===== config.mk =====
export PLATFORM = asap7
export DESIGN_NAME = gshare_bpu
export DESIGN_NICKNAME = d
export VERILOG_FILES = /design/src/rtl/bpu_pkg.sv /design/src/rtl/bpu_btb.sv /design/src/rtl/gshare_bpu.sv
export SDC_FILE = /design/constraint.sdc
export NUM_CORES = 2
export LEC_CHECK = 0
export BUFFER_PORTS_ARGS = -buffer_cell BUFx2_ASAP7_75t_R
export CAP_MARGIN = 20
export CORE_MARGIN = 0.75
export CORE_UTILIZATION = 50
export CORNER = WC
export DETAILED_ROUTE_END_ITERATION = 8
export PLACE_DENSITY_LB_ADDON = 0.05
export SETUP_SLACK_MARGIN = 20.0
export SLEW_MARGIN = 0
export SYNTH_ARGS = -nofsm -noshare
export SYNTH_HDL_FRONTEND = slang
export SYNTH_HIERARCHICAL = 1
export SYNTH_MINIMUM_KEEP_SIZE = 0
export SYNTH_SLANG_ARGS = --single-unit
export TNS_END_PERCENT = 50

===== constraint.sdc =====
# times in ps, capacitances in fF
create_clock -name clk -period 3300 [get_ports clk]
set_input_delay 825 -clock clk [delete_from_list [all_inputs] [get_ports clk]]
set_output_delay 825 -clock clk [all_outputs]
set_load 5 [all_outputs]

===== src/rtl/bpu_pkg.sv =====
// rtl/bpu_pkg.sv - shared types and constants for the gshare branch prediction unit
package bpu_pkg;

    typedef enum logic {
        BTB_COND = 1'b0,
        BTB_JUMP = 1'b1
    } btb_type_e;

    localparam logic [1:0] CNT_SNT = 2'd0;
    localparam logic [1:0] CNT_WNT = 2'd1;
    localparam logic [1:0] CNT_WT  = 2'd2;
    localparam logic [1:0] CNT_ST  = 2'd3;

    localparam int BPU_XLEN  = 32;
    localparam int BPU_TAG_W = 8;

    typedef struct packed {
        logic                 valid;
        logic [BPU_TAG_W-1:0] tag;
        logic [BPU_XLEN-1:0]  target;
        btb_type_e            btype;
    } btb_entry_t;

    function automatic logic [1:0] cnt_update(input logic [1:0] cnt, input logic taken);
        if (taken)
            return (cnt == CNT_ST) ? CNT_ST : cnt + 2'd1;
        else
            return (cnt == CNT_SNT) ? CNT_SNT : cnt - 2'd1;
    endfunction

endpackage


===== src/rtl/bpu_btb.sv =====
// rtl/bpu_btb.sv - direct-mapped tagged BTB, combinational lookup, single write port
module bpu_btb
    import bpu_pkg::*;
#(
    parameter int XLEN  = 32,
    parameter int IDX_W = 4,
    parameter int TAG_W = 8
) (
    input  logic            clk,
    input  logic            rst,
    input  logic [XLEN-1:0] rd_pc,
    output logic            rd_hit,
    output logic [XLEN-1:0] rd_target,
    output btb_type_e       rd_type,
    input  logic            wr_en,
    input  logic [XLEN-1:0] wr_pc,
    input  logic [XLEN-1:0] wr_target,
    input  btb_type_e       wr_type
);

    localparam int ENTRIES = 1 << IDX_W;

    logic [ENTRIES-1:0] valid_q;
    logic [TAG_W-1:0]   tag_q    [ENTRIES];
    logic [XLEN-1:0]    target_q [ENTRIES];
    btb_type_e          type_q   [ENTRIES];

    logic [IDX_W-1:0] rd_idx;
    logic [IDX_W-1:0] wr_idx;
    logic [TAG_W-1:0] rd_tag;
    logic [TAG_W-1:0] wr_tag;

    assign rd_idx = rd_pc[IDX_W+1:2];
    assign rd_tag = rd_pc[IDX_W+2 +: TAG_W];
    assign wr_idx = wr_pc[IDX_W+1:2];
    assign wr_tag = wr_pc[IDX_W+2 +: TAG_W];

    // Reads see pre-write contents; a same-cycle write lands at the edge.
    assign rd_hit    = valid_q[rd_idx] && (tag_q[rd_idx] == rd_tag);
    assign rd_target = target_q[rd_idx];
    assign rd_type   = type_q[rd_idx];

    always_ff @(posedge clk or negedge rst) begin
        if (!rst)
            valid_q <= '0;
        else if (wr_en)
            valid_q[wr_idx] <= 1'b1;
    end

    // Payload needs no reset: valid gates every use of it.
    always_ff @(posedge clk) begin
        if (wr_en) begin
            tag_q[wr_idx]    <= wr_tag;
            target_q[wr_idx] <= wr_target;
            type_q[wr_idx]   <= wr_type;
        end
    end

    logic unused_pc_bits;
    assign unused_pc_bits = &{1'b0, rd_pc[1:0], rd_pc[XLEN-1:IDX_W+2+TAG_W],
                              wr_pc[1:0], wr_pc[XLEN-1:IDX_W+2+TAG_W]};

endmodule


===== src/rtl/gshare_bpu.sv =====
// rtl/gshare_bpu.sv - gshare predictor with BTB, speculative GHR recovery and stats
module gshare_bpu
    import bpu_pkg::*;
#(
    parameter int XLEN      = 32,
    parameter int GHR_W     = 8,
    parameter int BTB_IDX_W = 4,
    parameter int TAG_W     = 8,
    parameter int STAT_W    = 32
) (
    input  logic              clk,
    input  logic              rst,
    input  logic              f_valid,
    input  logic [XLEN-1:0]   f_pc,
    output logic              pred_taken,
    output logic [XLEN-1:0]   pred_target,
    output logic [GHR_W-1:0]  pred_ghr,
    input  logic              u_valid,
    input  logic [XLEN-1:0]   u_pc,
    input  logic              u_is_cond,
    input  logic              u_is_jump,
    input  logic              u_taken,
    input  logic [XLEN-1:0]   u_target,
    input  logic              u_pred_taken,
    input  logic [XLEN-1:0]   u_pred_target,
    input  logic [GHR_W-1:0]  u_ghr,
    output logic              mispredict,
    output logic [XLEN-1:0]   redirect_pc,
    output logic [STAT_W-1:0] stat_branches,
    output logic [STAT_W-1:0] stat_mispred
);

    localparam int PHT_N = 1 << GHR_W;

    logic [GHR_W-1:0] ghr_q;
    logic [GHR_W-1:0] ghr_d;
    logic [1:0]       pht_q [PHT_N];

    logic             btb_hit;
    logic [XLEN-1:0]  btb_target;
    btb_type_e        btb_type;
    logic [GHR_W-1:0] f_pidx;
    logic [GHR_W-1:0] u_pidx;
    logic             spec_shift;

    bpu_btb #(
        .XLEN  (XLEN),
        .IDX_W (BTB_IDX_W),
        .TAG_W (TAG_W)
    ) u_btb (
        .clk       (clk),
        .rst       (rst),
        .rd_pc     (f_pc),
        .rd_hit    (btb_hit),
        .rd_target (btb_target),
        .rd_type   (btb_type),
        .wr_en     (u_valid && u_taken),
        .wr_pc     (u_pc),
        .wr_target (u_target),
        .wr_type   (u_is_jump ? BTB_JUMP : BTB_COND)
    );

    assign f_pidx = f_pc[GHR_W+1:2] ^ ghr_q;
    assign u_pidx = u_pc[GHR_W+1:2] ^ u_ghr;

    assign pred_taken  = f_valid && btb_hit && ((btb_type == BTB_JUMP) || pht_q[f_pidx][1]);
    assign pred_target = pred_taken ? btb_target : f_pc + XLEN'(4);
    assign pred_ghr    = ghr_q;
    assign spec_shift  = f_valid && btb_hit && (btb_type == BTB_COND);

    assign mispredict  = u_valid && ((u_pred_taken != u_taken) ||
                                     (u_taken && (u_pred_target != u_target)));
    assign redirect_pc = u_taken ? u_target : u_pc + XLEN'(4);

    // Resolution repairs history from the checkpoint and beats any speculative shift.
    always_comb begin
        ghr_d = ghr_q;
        if (mispredict && u_is_cond)
            ghr_d = {u_ghr[GHR_W-2:0], u_taken};
        else if (mispredict && u_is_jump)
            ghr_d = u_ghr;
        else if (spec_shift)
            ghr_d = {ghr_q[GHR_W-2:0], pred_taken};
    end

    always_ff @(posedge clk or negedge rst) begin
        if (!rst)
            ghr_q <= '0;
        else
            ghr_q <= ghr_d;
    end

    always_ff @(posedge clk or negedge rst) begin
        if (!rst) begin
            for (int i = 0; i < PHT_N; i++)
                pht_q[i] <= CNT_WNT;
        end else if (u_valid && u_is_cond) begin
            pht_q[u_pidx] <= cnt_update(pht_q[u_pidx], u_taken);
        end
    end

    always_ff @(posedge clk or negedge rst) begin
        if (!rst) begin
            stat_branches <= '0;
            stat_mispred  <= '0;
        end else begin
            if (u_valid && (stat_branches != '1))
                stat_branches <= stat_branches + STAT_W'(1);
            if (mispredict && (stat_mispred != '1))
                stat_mispred <= stat_mispred + STAT_W'(1);
        end
    end

endmodule

==> impl_metrics.env <==
export IMPL_route_final_wire_length_um=28630
export IMPL_fmax_mhz=365.6
export IMPL_hold_path_class="reg -> reg"
export IMPL_post_route_period_util_pct=82.88
export IMPL_routedWlPerCell_um=3.278
export IMPL_netlist_cell_type_count=45
export IMPL_setup_viol_count_final=0
export IMPL_fin_cells=8734
export IMPL_std_cell_rows=171
export IMPL_via_count=74810
export IMPL_synth_yosys_seq_area_share_pct=39.10
export IMPL_max_slew_margin_rel_pct=8.364
export IMPL_yosysTopAreaCellShare_pct=21.24
export IMPL_timing_final_max_slew_violations=0
export IMPL_total_leakage_power_nw=11410
export IMPL_clock_tree_root_cell="BUFx16f_ASAP7_75t_R"
export IMPL_setup_worst_path_class="in -> out"
export IMPL_io_buffers=281
export IMPL_overall_fraction_of_global_route_tracks_in_use_pct=14.56
export IMPL_number_of_violations_of_the_max_capacitance_limit=0
export IMPL_yosys_warns=33
export IMPL_die_area_sq_um=2283
export IMPL_largest_net_degree_at_the_start_of_global_routing=93
export IMPL_syn_area_sq_um=1071
export IMPL_clock_latency_ps=140
export IMPL_hpwlAfterDp_um=17980
export IMPL_io_pins=282
export IMPL_num_antenna_cells=0
export IMPL_start_kind="input pin"
export IMPL_tritoncts_num_buffers=77
export IMPL_via_count_of_the_first_global_routing_pass=64410
export IMPL_final_setup_tns_ps=0
export IMPL_synth_most_common_cell="AO21x1_ASAP7_75t_R"
export IMPL_drive_gt1_share_pct=26.10
export IMPL_place_gp_congestion=0.5976
export IMPL_synth_top_flop_cell="DFFHQNx1_ASAP7_75t_R"
export IMPL_arrival_ps=1910
export IMPL_ys_seq_elements=1256
export IMPL_outcome="finished, final reports clean"
export IMPL_h_tree_depth=3
export IMPL_detailedPlace_worstSlack_ps=582.8
export IMPL_cts_tree="done"
export IMPL_synth_common_cells="AO21x1_ASAP7_75t_R, NAND2x1_ASAP7_75t_R, NOR2x1_ASAP7_75t_R"
export IMPL_cts_post_setup_buffers_inserted=0
export IMPL_cp_max_fo=60
export IMPL_die_w_um=47.78
export IMPL_core_sq_um=2134
export IMPL_ant_nets=0
export IMPL_cts_sinks=1256
export IMPL_cp_required_ps=2475
export IMPL_worst_slew_pin_transition_ps=293.2
export IMPL_area_growth_synth_to_final_pct=5.744
export IMPL_min_period_ps=2735
export IMPL_netlist_instances=7834
export IMPL_power_ir_vdd_worst_v=0.0005070
export IMPL_die_height_um=47.78
export IMPL_number_of_violations_reported_at_the_end_of_detailed_routing_iteration_0=1995
export IMPL_design_final_nets=8388
export IMPL_final_setup_skew_ps=16.43
export IMPL_wire_length_of_the_first_global_routing_pass_um=40830
export IMPL_number_of_hold_buffers_added_after_cts=0
export IMPL_dp_cells=8593
export IMPL_placed_area_sq_um=1090
export IMPL_floorplan_initialDensity_pct=50.18
export IMPL_hold_viol=0
export IMPL_synthesis_area_per_instance_sq_um=0.1367
export IMPL_drtPass1Iterations=5
export IMPL_rsz_0062_raised_after_global_routing="no"
export IMPL_ctsResizeCount=0
export IMPL_power_per_cell_area_nw_per_um2=1013
export IMPL_drc=0
export IMPL_worst_setup_path_end_kind="output pin"
export IMPL_clk_buf_depth=3
export IMPL_synth_area_leaders="DFFASRHQNx1_ASAP7_75t_R, DFFHQNx1_ASAP7_75t_R, OA31x2_ASAP7_75t_R"
export IMPL_clk_pin_slew_ps=21
export IMPL_globalRouteOverflowTotal=0
export IMPL_stdcell_area_sq_um=1132
export IMPL_synth_async_reset_ratio_pct=47.77
export IMPL_timing_final_ws_setup_ps=565.0
export IMPL_totalPowerFinal_mw=1.147
export IMPL_avgViaCountPerCell=8.566
export IMPL_synth_top_area_cell="DFFASRHQNx1_ASAP7_75t_R"
[power by group]
part           switching, mW  internal [mW]  total (mW)
Combinational          0.175          0.154       0.336
Sequential            0.0454          0.414       0.463
Clock                  0.135          0.212       0.348
[cell families after synthesis]
kind of cell | after synthesis | share of synthesized area [%]
other cells | 2 | 0.008169
xor+xnor | 155 | 2.323
compound gates | 2640 | 30.48
buf+inv | 1284 | 7.488
flops | 1256 | 39.10
simple gates | 2497 | 20.60
[worst paths after layout]
| kind | start | end | slack (ps) | depth (start not counted) |
|---|---|---|---|---|
| min in group asynchronous | rst | pht_q[167]$_DFFE_PN0P_ | 701 | 1 |
| max reg2reg | pht_q[105]$_DFFE_PN0P_ | pht_q[461]$_DFFE_PN0P_ | 2258 | 11 |
| min reg2reg | stat_branches[31]$_DFFE_PN0P_ | stat_branches[31]$_DFFE_PN0P_ | 86 | 1 |
| min | stat_branches[31]$_DFFE_PN0P_ | stat_branches[31]$_DFFE_PN0P_ | 86 | 1 |
| max in group asynchronous | rst | pht_q[370]$_DFFE_PN1P_ | 2002 | 4 |
| max | f_pc[2] | pred_target[1] | 565 | 13 |
[registers in the layout (all words and copies together), names as in the netlist]
signal,flops
pht_q,512
pred_ghr,8
stat_branches,32
stat_mispred,32
u_btb/tag_q,128
u_btb/target_q,512
u_btb/type_q,16
u_btb/valid_q,16
[layer usage]
metal / up-vias / track usage [%] / wire length [um]
M1: 26900 / - / -
M2: 43000 / 34.78 / 10950
M3: 4503 / 31.11 / 14480
M4: 411 / 2.621 / 2620
M5: 6 / 2.227 / 575
M6: 0 / 0 / 2
M7: - / 0 / 0
[metrics by stage]
step | utilization (%) | hold WS, ps
after CTS | 53.06 | 86.33
after floorplan | - | 81.84
final | 53.06 | 86.39
after detailed placement | 51.05 | 85.45
after global routing | 53.06 | 88.30
after global placement | 51.05 | 84.44
[area by class of cell]
class / instances / area (sq um)
flip-flops and latches: 1256 / 418.7
fillers: 11050 / 1002
inverters: 597 / 26.30
well taps: 428 / 12.48
clock inverters: 27 / 3.514
repair buffers: 420 / 33.94
tie cells: 600 / 26.24
clock buffers: 114 / 39.31
multi-input cells: 5292 / 571.9
[critical path: stages]
cell                 delay (ps)
BUFx8_ASAP7_75t_R            60
XNOR2x2_ASAP7_75t_R         126
BUFx2_ASAP7_75t_R           136
OA211x2_ASAP7_75t_R         114
OA33x2_ASAP7_75t_R           67
AO21x1_ASAP7_75t_R           49
AO33x2_ASAP7_75t_R           68
OR3x1_ASAP7_75t_R            46
OA31x2_ASAP7_75t_R           98
NAND2x1_ASAP7_75t_R          41
BUFx2_ASAP7_75t_R           102
AO21x1_ASAP7_75t_R           56
BUFx2_ASAP7_75t_R            44
[layout by cell type, fill, tap and decap left out, types with 14 or more instances in the layout]
cell / Yosys / layout
OR4x1_ASAP7_75t_R: 42 / 42
BUFx3_ASAP7_75t_R: 110 / 32
OR3x1_ASAP7_75t_R: 105 / 105
AO21x1_ASAP7_75t_R: 1237 / 1237
AND4x1_ASAP7_75t_R: 38 / 38
OAI21x1_ASAP7_75t_R: 144 / 144
AND3x1_ASAP7_75t_R: 149 / 149
OA31x2_ASAP7_75t_R: 515 / 515
NAND2x1_ASAP7_75t_R: 1176 / 1176
XOR2x2_ASAP7_75t_R: 51 / 51
AO221x1_ASAP7_75t_R: 14 / 14
BUFx2_ASAP7_75t_R: 537 / 342
BUFx24_ASAP7_75t_R: 0 / 72
XNOR2x2_ASAP7_75t_R: 103 / 103
AND2x2_ASAP7_75t_R: 128 / 128
AO22x1_ASAP7_75t_R: 46 / 46
OA21x2_ASAP7_75t_R: 71 / 71
TIEHIx1_ASAP7_75t_R: 2 / 600
OA211x2_ASAP7_75t_R: 552 / 552
OR2x2_ASAP7_75t_R: 134 / 134
INVx1_ASAP7_75t_R: 595 / 591
OA33x2_ASAP7_75t_R: 28 / 28
DFFHQNx1_ASAP7_75t_R: 656 / 656
DFFASRHQNx1_ASAP7_75t_R: 600 / 600
NOR2x1_ASAP7_75t_R: 701 / 701
BUFx5_ASAP7_75t_R: 6 / 38
(Power assumes the default switching activity.)
